**config.mk**
```make
export PLATFORM = asap7
export DESIGN_NAME = mux8_1_tdm
export DESIGN_NICKNAME = d
export VERILOG_FILES = /design/src/rtl/mux_tdm_pkg.sv /design/src/rtl/tdm_slot_timer.sv /design/src/rtl/mux8_1_tdm.sv
export SDC_FILE = /design/constraint.sdc
export NUM_CORES = 1
export LEC_CHECK = 0
export ABC_AREA = 1
export BUFFER_PORTS_ARGS = -buffer_cell BUFx2_ASAP7_75t_R
export CORE_AREA = 1.2 1.2 7.4 7.6
export CORNER = TC
export DETAILED_ROUTE_END_ITERATION = 8
export DIE_AREA = 0 0 8.6 8.8
export PLACE_DENSITY = 0.65
export SYNTH_ARGS = -nofsm -noshare
export SYNTH_HDL_FRONTEND = slang
export SYNTH_SLANG_ARGS = --single-unit
```
**constraint.sdc**
```tcl
# times in ps, capacitances in fF
create_clock -name Clk -period 725 [get_ports Clk]
set_input_delay 108.75 -clock Clk [delete_from_list [all_inputs] [get_ports Clk]]
set_output_delay 108.75 -clock Clk [all_outputs]
set_load 1 [all_outputs]
```
**src/rtl/mux_tdm_pkg.sv**
```systemverilog
// Shared types and constants for the TDM 8:1 serializer.
// State enum, lane/select widths, parity slot index, slot length limit.
package mux_tdm_pkg;

  typedef enum logic {
    IDLE = 1'b0,
    RUN  = 1'b1
  } state_e;

  localparam int NUM_LANES       = 8;
  localparam int SEL_W           = 3;
  localparam int PARITY_SLOT     = 8;
  localparam int SLOT_CYCLES_MAX = 16;
  localparam int CYC_W           = 4;

endpackage

```
**src/rtl/tdm_slot_timer.sv**
```systemverilog
// Slot length divider: counts SLOT_CYCLES clocks per slot while Run is high.
// Ports: Clk, Reset (sync, high), Run in; SlotEnd out (last cycle of a slot).
module tdm_slot_timer
  import mux_tdm_pkg::*;
#(
  parameter int SLOT_CYCLES = 1
) (
  input  logic Clk,
  input  logic Reset,
  input  logic Run,
  output logic SlotEnd
);

  localparam logic [CYC_W-1:0] LAST_CYC = CYC_W'(SLOT_CYCLES - 1);

  logic [CYC_W-1:0] cyc_q;
  logic [CYC_W-1:0] cyc_d;

  assign SlotEnd = Run && (cyc_q == LAST_CYC);

  // Counter rests at 0 while idle so the first slot starts full length.
  always_comb begin
    cyc_d = cyc_q;
    if (!Run || SlotEnd) begin
      cyc_d = '0;
    end else begin
      cyc_d = cyc_q + CYC_W'(1);
    end
  end

  always_ff @(posedge Clk) begin
    if (Reset) begin
      cyc_q <= '0;
    end else begin
      cyc_q <= cyc_d;
    end
  end

endmodule

```
**src/rtl/mux8_1_tdm.sv**
```systemverilog
// Time-division 8:1 serializer: snapshots Input1..8 per frame, scans one lane per slot.
// In: Clk, Reset, Enable, Input1..8. Out: Output, Sel[2:0], Valid, FrameStart,
// ParitySlot (only with TDM_PARITY_EN, which adds a ninth even-parity slot).
module mux8_1_tdm
  import mux_tdm_pkg::*;
#(
  parameter int SLOT_CYCLES = 1
) (
  input  logic             Clk,
  input  logic             Reset,
  input  logic             Enable,
  input  logic             Input1,
  input  logic             Input2,
  input  logic             Input3,
  input  logic             Input4,
  input  logic             Input5,
  input  logic             Input6,
  input  logic             Input7,
  input  logic             Input8,
  output logic             Output,
  output logic [SEL_W-1:0] Sel,
  output logic             Valid,
`ifdef TDM_PARITY_EN
  output logic             ParitySlot,
`endif
  output logic             FrameStart
);

`ifdef TDM_PARITY_EN
  localparam int SLOT_W = 4;
  localparam logic [SLOT_W-1:0] LAST_SLOT = SLOT_W'(PARITY_SLOT);
`else
  localparam int SLOT_W = 3;
  localparam logic [SLOT_W-1:0] LAST_SLOT = SLOT_W'(NUM_LANES - 1);
`endif

  state_e                 state_q, state_d;
  logic [NUM_LANES-1:0]   snap_q, snap_d;
  logic [SLOT_W-1:0]      slot_q, slot_d;
  logic [NUM_LANES-1:0]   lanes;
  logic                   slot_end;
  logic                   is_par;
  logic                   out_d, valid_d, fs_d;
  logic [SEL_W-1:0]       sel_d;
`ifdef TDM_PARITY_EN
  logic                   ps_d;
`endif

  assign lanes = {Input8, Input7, Input6, Input5,
                  Input4, Input3, Input2, Input1};

  tdm_slot_timer #(
    .SLOT_CYCLES (SLOT_CYCLES)
  ) u_timer (
    .Clk     (Clk),
    .Reset   (Reset),
    .Run     (state_q == RUN),
    .SlotEnd (slot_end)
  );

  // Next state; output flops are loaded from the next state so they
  // present the slot that begins at the same edge.
  always_comb begin
    state_d = state_q;
    snap_d  = snap_q;
    slot_d  = slot_q;
    unique case (state_q)
      IDLE: begin
        if (Enable) begin
          state_d = RUN;
          snap_d  = lanes;
          slot_d  = '0;
        end
      end
      RUN: begin
        if (slot_end) begin
          if (slot_q == LAST_SLOT) begin
            slot_d = '0;
            if (Enable) begin
              snap_d = lanes;
            end else begin
              state_d = IDLE;
            end
          end else begin
            slot_d = slot_q + SLOT_W'(1);
          end
        end
      end
      default: state_d = IDLE;
    endcase

`ifdef TDM_PARITY_EN
    is_par = (slot_d == SLOT_W'(PARITY_SLOT));
    ps_d   = 1'b0;
`else
    is_par = 1'b0;
`endif
    out_d   = 1'b0;
    sel_d   = '0;
    valid_d = 1'b0;
    fs_d    = 1'b0;
    if (state_d == RUN) begin
      if (is_par) begin
        out_d = ^snap_d;
`ifdef TDM_PARITY_EN
        ps_d  = 1'b1;
`endif
      end else begin
        sel_d   = slot_d[SEL_W-1:0];
        out_d   = snap_d[slot_d[SEL_W-1:0]];
        valid_d = 1'b1;
        fs_d    = (slot_d == '0);
      end
    end
  end

  always_ff @(posedge Clk) begin
    if (Reset) begin
      state_q    <= IDLE;
      snap_q     <= '0;
      slot_q     <= '0;
      Output     <= 1'b0;
      Sel        <= '0;
      Valid      <= 1'b0;
      FrameStart <= 1'b0;
`ifdef TDM_PARITY_EN
      ParitySlot <= 1'b0;
`endif
    end else begin
      state_q    <= state_d;
      snap_q     <= snap_d;
      slot_q     <= slot_d;
      Output     <= out_d;
      Sel        <= sel_d;
      Valid      <= valid_d;
      FrameStart <= fs_d;
`ifdef TDM_PARITY_EN
      ParitySlot <= ps_d;
`endif
    end
  end

endmodule
```
Yosys cells after proc, flatten, opt, wreduce, memory -nomap -nowiden
Cells that the tools add are included.
- flip-flop bits (word level): 22
- bits of input ports: 11
- output and inout bits: 6
- word-level logic and storage cells: 36
- $add $sub $neg: 2
- magnitude comparators: 1
- equality and inequality tests: 1
- muxes and demuxes: 15
- bitwise operators: 2
- reduce and logical (&&, ||, !) cells: 7
- operator list (kind ; count):
    2-to-1 mux 8 bit ; 3
    case mux 8 bit (2 select lines) ; 1
    2-to-1 mux 3 bit ; 3
    case mux 3 bit (2 select lines) ; 1
    2-to-1 mux 1 bit ; 5
    adder 4 x 1 -> 4 bit (second input constant) ; 1
    logical NOT 4 bit ; 1
    less-than comparator 3 x 4 -> 1 bit (second input constant) ; 1
    OR reduction 2 bit ; 2
    adder 3 x 1 -> 3 bit (second input constant) ; 1
    binary-select mux 1 bit (select 3 bit) ; 1
    equality test 3 bit (second input constant) ; 1
    logical NOT 3 bit ; 1
    NOT 1 bit ; 2
    case mux 1 bit (2 select lines) ; 1
    logical AND 1 bit ; 1
    logical NOT 1 bit ; 1
    logical OR 1 bit ; 1

Depth between registers and ports, before layout
Gate-level depths: netlist of the first run.
- word-level depth: 6
- mapped depth: 10
- depth with buffers taken out: 10

By module
From an unflattened synthesis of the first run, not the netlist that was laid out.
- cell total of the unflattened synthesis: 146
- area, all modules: 17.860 sq um
- modules (own cells, without submodules) (module ; instances ; cells an instance ; area each (sq um) ; sequential area each (sq um)):
    mux8_1_tdm ; 1 ; 122 ; 14.799 ; 4.957
    tdm_slot_timer ; 1 ; 24 ; 3.062 ; 1.166

Worst setup path after synthesis of the first run
Ideal clock, no wire load.
- path type: input to register
- start point: input port Enable
- end point: register Output
- library setup time: 20.3 ps
- arrival time: 287.9 ps
- required time: 704.7 ps
- path slack: 416.8 ps
- cell stages on the path: 9
- buffers on the path: 1
- cells stage by stage: BUFx2 > AOI21x1 > AOI21x1 > AOI21x1 > INVx1 > OAI21x1 > AOI21x1 > OAI21x1 > NAND2x2
- longest elaborated chain between the ends: 6
- elaborated cells on any way between the ends: 14
- those cells by class: mux: 12; bitwise: 1; reduce/logical: 1
- ends and longest elaborated chain (item ; line ; source):
    start: declaration ; mux8_1_tdm.sv:11 ; input logic Enable,
    2-to-1 mux 8 bit / 2-to-1 mux 1 bit (equally long branches) ; mux8_1_tdm.sv:69, mux8_1_tdm.sv:79 ;
    2-to-1 mux 8 bit / 2-to-1 mux 1 bit (equally long branches) ; mux8_1_tdm.sv:77 ; if (slot_q == LAST_SLOT) begin
    2-to-1 mux 8 bit / 2-to-1 mux 1 bit (equally long branches) ; mux8_1_tdm.sv:76 ; if (slot_end) begin
    case mux 8 bit (2 select lines) / case mux 1 bit (2 select lines) (equally long branches) ; mux8_1_tdm.sv:67 ; unique case (state_q)
    binary-select mux 1 bit (select 3 bit) / NOT 1 bit (equally long branches) ; -- ;
    2-to-1 mux 1 bit (not written as such) / OR reduction 2 bit (equally long branches) ; -- ;
    end signal: assignment ; mux8_1_tdm.sv:133 ; Output <= out_d;
    end: declaration ; mux8_1_tdm.sv:20 ; output logic Output,
Parallel ways exist; a longest one is shown, timed or not. The select of a mux whose other input is x is not followed.
A chain may end at the register's enable or synchronous reset.

Worst setup path in the final report of the first run
- start point: register u_timer.cyc_q[0]
- end point: register Output
- longest elaborated chain between the ends: 6
- elaborated cells on any way between the ends: 12
- those cells by class: mux: 8; bitwise: 1; reduce/logical: 3
- ends and longest elaborated chain (item ; line ; source):
    start: declaration ; tdm_slot_timer.sv:16 ; logic [CYC_W-1:0] cyc_q;
    start signal: assignment ; tdm_slot_timer.sv:35 ; cyc_q <= cyc_d;
    logical NOT 4 bit (*) ; tdm_slot_timer.sv:19 ; assign SlotEnd = Run && (cyc_q == LAST_CYC);
    logical AND 1 bit (*) ; tdm_slot_timer.sv:19 ;
    2-to-1 mux 8 bit, or another cell as far along ; mux8_1_tdm.sv:76 ;
    case mux 8 bit (2 select lines), or another cell as far along ; mux8_1_tdm.sv:67 ;
    binary-select mux 1 bit (select 3 bit) / NOT 1 bit (equally long branches) ; -- ;
    2-to-1 mux 1 bit (not written as such) / OR reduction 2 bit (equally long branches) ; -- ;
Mark *: on every way between the ends. The rest lies on a longest branch, timed or not. The select of a mux whose other input is x is not followed.

==> run_results.csv, run 1 <==
group,metric,value,unit
pwr,p_leak,15.4,nW
floorplanning,core_area,38.2,um^2
synth,synth-xor-area-share,0,
clocking,clock_latency,47,ps
synth,ys_seq_area_frac,0.367,
timing,slew_viol_final,0,
timing,setup_slack,409,ps
synth,yosys_warnings,1,
timing,fin_tns_setup,0,ps
drt,m4WireLength,13,um
place,dp_hpwl,211,um
global_route,grt_overflow_total,0,
global_route,grt_max_degree,13,
setup_path,criticalPathCategory,"flip-flop to flip-flop",
synth,ys_types,21,
synth,synth_comb_area_leader,"simple AND/OR/NAND/NOR gates",
final_layout,area_growth,15.4,%
clocking,cts_buffers,3,
floorplanning,die-area,75.7,um^2
global_route,track_usage,0.0456,
hold_path,min_from,"snap_q[3]$_SDFF_PP0_",
timing,worst_pin_slew,120,ps
clocking,cts.path.max_buffers,2,
drt,routed_wl,257,um
timing,setup_viol,0,
floorplanning,start_util,0.436,
setup_path,setup.worst_path.start_class,"flip-flop",
synth,syn_inst,133,
final_layout,nets,162,
timing,max_freq,3170,MHz
drt,wl_per_cell,1.31,um
pwr,power,0.0658,mW
pwr,powerDensity,3420,mW/mm^2
setup_path,rrSetupSlack,409,ps
floorplanning,ios,17,
drt,drc,0,
status,status,"finished, final reports clean",
global_route,grt_pass1_wl,444,um
synth,avgSynthCellArea,0.125,um^2
synth,yosys.area_share.simple,0.304,
drt,drtIter0Drc,17,
synth,synth_flop_cell,"DFFHQNx1",
setup_path,critPathMaxFanout,8,
setup_path,timing.rr.start,"u_timer.cyc_q[0]$_SDFF_PP0_",
synth,yosys-top-cells-area,"DFFHQNx1 37%, AOI21x1 9.1%, OAI21x1 9.1%, NOR3x1 6.7%, INVx1 5.8%",
timing,hold_viol_final,0,
place,io_buffers,16,
floorplanning,fp.dieH,8.80,um
setup_path,crit_arrival,351,ps
timing,finalCriticalPeriod,316,ps
drt,drt-pass1-iter-count,2,
global_route,grt_pass1_vias,1075,
setup_path,crit_start,"u_timer.cyc_q[0]$_SDFF_PP0_",
drt,wl_m3,126,um
drt,m2_length,106,um
drt,drt.antenna.violating_nets,0,
synth,synthTopCellsByCount,"22 x INVx1, 21 x DFFHQNx1, 13 x AOI21x1, 13 x OAI21x1",
drt,num_vias,1078,
final_layout,diodes,0,
floorplanning,die_x,8.60,um
timing,rsz0062_at_grt,"false",
final_layout,drive_gt1_frac,0.320,
synth,synth_top_area_cell,"DFFHQNx1",
floorplanning,rows,23,
synth,synth-async-reset-ratio,0,
drt,vias_per_cell,5.50,
clocking,cts_resized,0,
synth,synthAdderAreaFrac,0,
setup_path,required,761,ps
job,drv_cap,0,
synth,synth-compound-area-share,0.241,
synth,yosysMostFrequentCell,"INVx1",
synth,syn_area,16.7,um^2
pwr,irDropWorstVdd,1040,uV
place,dp_slack,400,ps
clocking,hold_buffers,0,
synth,mappedNetlistNets,144,
clocking,postCtsSetupBuffers,0,
timing,maxSlewHeadroom,0.626,
hold_path,hold_class,"flip-flop to flip-flop",
setup_path,end_kind,"flip-flop",
timing,period_share,0.435,
synth,synth_top_area_frac,0.367,
synth,synth-seq-cells,21,
timing,fin_skew,4.33,ps
clocking,cts_tree,"done",
clocking,cts_root_buf,"BUFx2",
clocking,path_clk_slew,37,ps
drt,top_layer_used,"M5",
clocking,cts_num_sinks,21,
place,place_congestion,0.474,
clocking,cts_max_level,1,
## placed cells by master, fill, tap and decap left out
cell type,synthesis,layout
INVx1,22,22
DFFHQNx1,21,21
BUFx2,2,20
AOI21x1,13,13
OAI21x1,13,13
NOR2x1,9,9
NAND2x1,9,9
AND2x2,9,9
NOR3x1,7,7
OA21x2,7,7
AND3x1,5,5
NAND2x2,3,3
INVx2,3,3
NOR2x2,2,2
OR3x1,2,2
INVx3,1,1
AO21x2,1,1
AND2x4,1,1
AND3x2,1,1
AOI211x1,1,1
## worst paths after layout
| check | endpoint | cells past startpoint |
|---|---|---|
| max | Output$_SDFF_PP0_ | 9 |
| min | snap_q[3]$_SDFF_PP0_ | 2 |
| max reg2reg | Output$_SDFF_PP0_ | 9 |
| min reg2reg | snap_q[3]$_SDFF_PP0_ | 2 |
## layer usage
metal,vias up,track usage
M7,-,0
M2,580,0.0963
M5,0,0.0194
M1,454,-
M3,32,0.0909
M6,0,0
M4,12,0.0149
## per-stage QoR
step	utilization	instance area, um^2	cells	hold WS, ps
after floorplan	-	16.7	133	70.2
after global placement	0.495	18.9	192	72.4
after detailed placement	0.495	18.9	192	72.0
after CTS	0.503	19.2	196	70.8
after global routing	0.503	19.2	196	73.6
final	0.503	19.2	196	70.4
## area by class of cell
type | count | area, um^2
inverter | 26 | 1.21
fill | 204 | 19.0
tap | 46 | 1.34
multi-input combinational | 83 | 9.10
sequential | 21 | 6.12
clock buffer | 4 | 0.292
timing repair buffer | 16 | 1.17
## flip-flops by register name (all words and copies together), names as in the netlist
register	flops
Valid	1
snap_q	8
Sel	3
Output	1
FrameStart	1
slot_q	3
u_timer.cyc_q	4
## critical path, cell delays in order (launching register included)
cell	delay (ps)
DFFHQNx1	77
NAND2x2	30
NOR2x2	21
AOI21x1	57
NOR2x2	32
NOR2x1	21
OAI21x1	13
NAND2x1	18
OAI21x1	14
NAND2x2	14
## report_power, final
group	internal [mW]	total (mW)	switching, mW
Sequential	0.0359	0.0370	0.00107
Clock	0.00565	0.0161	0.0105
Combinational	0.00476	0.0127	0.00794
Total	0.0463	0.0658	0.0195
## logic make-up after synthesis
logic type	Yosys count
simple gates	48
compound gates	35
buf+inv	29
flops	21
(Power assumes the default switching activity.)
==> inputs of run 2 (changes only) <==
- clock period: 725 -> 300 ps (I/O delays scaled with it)
==> run 2 against run 1 <==
Net effect:
- sequential power increased by 140%
- worst hold slack got worse by 51 ps
- utilization increased by 0.46 points
- clock skew decreased by 0.42 ps
- largest power group unchanged
==> run_results.csv, run 2 (synthesis results as in run 1) <==
group,metric,value,unit
global_route,track_usage,0.0468,
drt,drt.antenna.violating_nets,0,
setup_path,required,336,ps
drt,num_vias,1058,
setup_path,timing.rr.start,"u_timer.cyc_q[0]$_SDFF_PP0_",
drt,routed_wl,261,um
clocking,cts_tree,"done",
global_route,grt_overflow_total,0,
clocking,cts_buffers,3,
pwr,irDropWorstVdd,2410,uV
clocking,clock_latency,47,ps
status,status,"finished, final reports clean",
setup_path,crit_start,"u_timer.cyc_q[0]$_SDFF_PP0_",
final_layout,top_register,"snap_q",
final_layout,top_regs,"snap_q x8, u_timer.cyc_q x4",
floorplanning,start_util,0.436,
clocking,cts_max_level,1,
place,io_buffers,16,
floorplanning,rows,23,
floorplanning,die-area,75.7,um^2
timing,fin_tns_setup,0,ps
pwr,p_leak,15.6,nW
clocking,path_clk_slew,36,ps
drt,drc,0,
clocking,cts.path.max_buffers,2,
pwr,powerDensity,8220,mW/mm^2
floorplanning,die_x,8.60,um
drt,drt-pass1-iter-count,2,
global_route,grt_max_degree,13,
setup_path,crit_arrival,319,ps
floorplanning,ios,17,
drt,m4WireLength,15,um
timing,hold_viol_final,0,
setup_path,critPathMaxFanout,5,
clocking,hold_buffers,0,
floorplanning,core_area,38.2,um^2
timing,maxSlewHeadroom,0.744,
drt,m2_length,109,um
final_layout,layout_commonest_cell,"INVx1",
place,dp_hpwl,222,um
drt,drtIter0Drc,4,
clocking,cts_num_sinks,21,
floorplanning,fp.dieH,8.80,um
setup_path,setup.worst_path.start_class,"flip-flop",
final_layout,layout_common_cells,"22 x INVx1, 21 x DFFHQNx1, 20 x BUFx2, 13 x AOI21x1, 13 x OAI21x1",
setup_path,end_kind,"flip-flop",
drt,wl_m3,124,um
global_route,grt_pass1_vias,1098,
setup_path,criticalPathCategory,"flip-flop to flip-flop",
clocking,cts_resized,0,
setup_path,worstReg2RegEnd,"Output$_SDFF_PP0_",
setup_path,critPathCapture,"Output$_SDFF_PP0_",
timing,period_share,0.943,
setup_path,worstRegToRegCells,9,
clocking,postCtsSetupBuffers,0,
drt,vias_per_cell,5.34,
global_route,grt_pass1_wl,459,um
timing,worst_hold_slack,19.5,ps
final_layout,drive_gt1_frac,0.329,
timing,max_freq,3530,MHz
timing,worst_pin_slew,82.0,ps
final_layout,largest_reg_flops,8,
timing,setup_viol,0,
clocking,cts_root_buf,"BUFx2",
drt,wl_per_cell,1.32,um
timing,finalCriticalPeriod,283,ps
job,drv_cap,0,
timing,fin_skew,3.91,ps
final_layout,diodes,0,
hold_path,hold_class,"primary input to flip-flop",
place,place_congestion,0.474,
final_layout,fillers,195,
setup_path,rrSetupSlack,17,ps
final_layout,area_growth,16.4,%
timing,slew_viol_final,0,
timing,rsz0062_at_grt,"false",
final_layout,nets,164,
==> run 2: cell count changes in the layout (fill, tap and decap cells not counted), sizes merged <==
cell,previous run,this run
BUF,20,22
==> run 2: worst min-delay path by stage <==
stage,startpoint,end,depth (start not counted)
detailed placement,snap_q[3]$_SDFF_PP0_,snap_q[3]$_SDFF_PP0_,2
floorplan,Reset,Valid$_SDFF_PP0_,2
CTS,Reset,Valid$_SDFF_PP0_,3
finish,Reset,Valid$_SDFF_PP0_,3
global route,Reset,Valid$_SDFF_PP0_,3
global placement,snap_q[7]$_SDFF_PP0_,snap_q[7]$_SDFF_PP0_,2
==> run 2: cell type report <==
cell class / count / area (um^2) / share of cell area
multi-input cells: 83 / 9.10 / 0.469
well taps: 46 / 1.34 / 0.0691
clock buffers: 4 / 0.292 / 0.0150
inverters: 26 / 1.21 / 0.0624
repair buffers: 18 / 1.34 / 0.0691
flip-flops and latches: 21 / 6.12 / 0.316
==> run 2: per-layer routing <==
metal / GRT usage / vias up / part of all wire
M6: 0 / 0 / 0
M1: - / 458 / -
M3: 0.0943 / 31 / 0.48
M7: 0 / - / 0
M4: 0.0160 / 13 / 0.057
M2: 0.0966 / 556 / 0.42
M5: 0.0211 / 0 / 0.042
==> run 2: worst max-delay path, cell delays in order, from the launching register on <==
cell and delay (ps):
DFFHQNx1 76, NAND2x2 30, NOR2x2 21, AOI21x1 38
NOR2x2 27, NOR2x1 19, OAI21x1 13, NAND2x1 18
OAI21x1 14, NAND2x2 14
==> run 2: where the power goes <==
part           total [mW]  switching (mW)  internal, mW
Clock              0.0390          0.0253        0.0136
Combinational      0.0313          0.0192        0.0121
Sequential         0.0893         0.00258        0.0867
Total               0.160          0.0471         0.112
==> run 2: through the flow <==
stage               worst slack (ps)  cell area, um^2   util  std cells  power (mW)
finish                          17.0             19.4  0.508        198       0.160
global route                    1.56             19.4  0.508        198       0.164
CTS                             15.2             19.4  0.508        198       0.160
detailed placement              18.3             19.1  0.500        194       0.125
global placement                24.1             19.1  0.500        194       0.124
floorplan                       11.2             16.7      -        133       0.118
==> inputs of run 3 (changes only) <==
- REMOVE_ABC_BUFFERS: default -> 1
==> run 3 against run 2 <==
Net effect:
- via count up 2.6%
- sequential share of layout area decreased by 0.28 points
- count of clock-buffer cells in the layout stayed put
- wire length decreased by 0.77%
- die area unchanged
- worst hold slack gained 4.3 ps
- final cell count grew 1.0%
- utilization grew 0.46 points
- fmax up 0.41%
- clock skew is 0.32 ps higher
- first-iteration DRC count rose to 3.8 times the previous value
- critical path type unchanged
==> run_results.csv, run 3 (synthesis results as in run 1) <==
group,metric,value,unit
status,status,"finished, final reports clean",
final_layout,layout.cells.non_filler,200,
drt,vias_per_cell,5.43,
pwr,p_int,0.113,mW
drt,drt-pass1-iter-count,2,
global_route,grt_use_m4,0.0181,
hold_path,hold_class,"primary input to flip-flop",
place,io_buffers,16,
pwr,p_switching,0.0472,mW
timing,finalCriticalPeriod,282,ps
final_layout,postLayoutCellArea,19.6,um^2
global_route,track_usage,0.0450,
clocking,cts_buffers,3,
floorplanning,die_x,8.60,um
final_layout,top_register,"snap_q",
clocking,postCtsSetupBuffers,0,
clocking,cts_tree,"done",
setup_path,slowest_stage,"DFFHQNx1",
floorplanning,fp.dieH,8.80,um
drt,wl_per_cell,1.30,um
pwr,combinationalPowerShare,0.201,
floorplanning,die-area,75.7,um^2
timing,worst_pin_slew,83.3,ps
final_layout,layout_commonest_cell,"INVx1",
pwr,p_seq_frac,0.557,
clocking,cts.path.max_buffers,2,
setup_path,setup.worst_path.start_class,"flip-flop",
clocking,cts_resized,0,
drt,drtIter0Drc,15,
timing,hold_viol_final,0,
final_layout,area_growth,17.5,%
setup_path,rrSetupSlack,18,ps
clocking,hold_buffers,0,
global_route,grt_use_m3,0.0846,
final_layout,largest_reg_flops,8,
clocking,path_clk_slew,35,ps
global_route,grt_pass1_wl,442,um
global_route,busiest_layer,"M2",
final_layout,drive_gt1_frac,0.338,
pwr,irDropWorstVdd,2350,uV
place,place_area,19.3,um^2
pwr,clkPwrFrac,0.242,
timing,fin_tns_setup,0,ps
setup_path,required,336,ps
floorplanning,ios,17,
global_route,grt_pass1_vias,1072,
pwr,power,0.160,mW
place,placed_cells,196,
setup_path,criticalPathCategory,"flip-flop to flip-flop",
final_layout,nets,166,
floorplanning,core_area,38.2,um^2
timing,maxSlewHeadroom,0.740,
pwr,p_leak,15.9,nW
job,drv_cap,0,
drt,drc,0,
final_layout,layout_common_cells,"22 x INVx1, 21 x DFFHQNx1, 20 x BUFx2, 13 x AOI21x1, 13 x OAI21x1",
setup_path,max_stage_delay,75,ps
final_layout,diodes,0,
clocking,cts_max_level,1,
pwr,powerDensity,8180,mW/mm^2
place,dp_hpwl,212,um
timing,setup_viol,0,
drt,drt.antenna.violating_nets,0,
floorplanning,start_util,0.436,
clocking,cts_num_sinks,21,
drt,routed_wl,259,um
timing,worst_hold_slack,23.8,ps
setup_path,critPathMaxFanout,6,
clocking,clock_latency,47,ps
clocking,cts_root_buf,"BUFx2",
global_route,grt_use_m2,0.0990,
setup_path,end_kind,"flip-flop",
timing,max_freq,3550,MHz
global_route,grt_overflow_total,0,
final_layout,top_regs,"snap_q x8, u_timer.cyc_q x4",
place,place_congestion,0.471,
drt,num_vias,1086,
timing,period_share,0.939,
global_route,grt_max_degree,13,
timing,fin_skew,4.22,ps
timing,rsz0062_at_grt,"false",
setup_path,crit_arrival,318,ps
setup_path,cp_cell_sequence,"NAND2x2 > NOR2x2 > AOI21x1 > NOR2x2 > NOR2x1 > OAI21x1 > NAND2x1 > OAI21x1 > NAND2x2",
floorplanning,rows,23,
pwr,swShare,0.294,
timing,slew_viol_final,0,
run 3: cell types whose count changed in the layout (fill, tap and decap cells not counted):
cell   previous run  this run
BUFx3             2         4
run 3: cell type report:
| cell class | instances | area, um^2 |
|---|---|---|
| Clock buffer | 4 | 0.292 |
| Fill cell | 212 | 18.6 |
| Inverter | 26 | 1.21 |
| Multi-Input combinational cell | 83 | 9.10 |
| Sequential cell | 21 | 6.12 |
| Tap cell | 46 | 1.34 |
| Timing Repair Buffer | 20 | 1.52 |
run 3: power groups by stage:
stage | sequential (mW) | clock [mW] | combinational, mW
6_report | 0.0893 | 0.0388 | 0.0322
4_1_cts | 0.0893 | 0.0393 | 0.0324
2_1_floorplan | 0.0928 | 0 | 0.0241
5_1_grt | 0.0895 | 0.0414 | 0.0341
3_3_place_gp | 0.0930 | 0 | 0.0322
3_5_place_dp | 0.0930 | 0 | 0.0323
run 3: worst paths after layout:
kind                                              to  depth (start not counted)                         from
worst max-delay path               Output$_SDFF_PP0_                          9  u_timer.cyc_q[2]$_SDFF_PP0_
worst min-delay path                Valid$_SDFF_PP0_                          3                        Reset
worst max register to register     Output$_SDFF_PP0_                          9  u_timer.cyc_q[2]$_SDFF_PP0_
worst min register to register  snap_q[3]$_SDFF_PP0_                          2         snap_q[3]$_SDFF_PP0_
run 3: layer usage:
layer  up-vias  share of wire  wire [um]
M5           0          0.031          8
M1         462              -          -
M6           0              0          0
M7           -              0          0
M3          39           0.47        123
M2         573           0.41        107
M4          12          0.069         18
run 3: critical path: cells and delay by family (launching register included):
kind | cells | cell delay (ps)
AO/OA/AOI/OAI | 3 | 68
flip-flops | 1 | 75
AND/OR/NAND/NOR | 6 | 126
run 3: stage by stage:
step | util | worst slack [ps]
detailed placement | 0.505 | 19.1
global route | 0.512 | 3.26
CTS | 0.512 | 16.2
floorplan | - | 10.4
global placement | 0.505 | 20.8
finish | 0.512 | 18.2
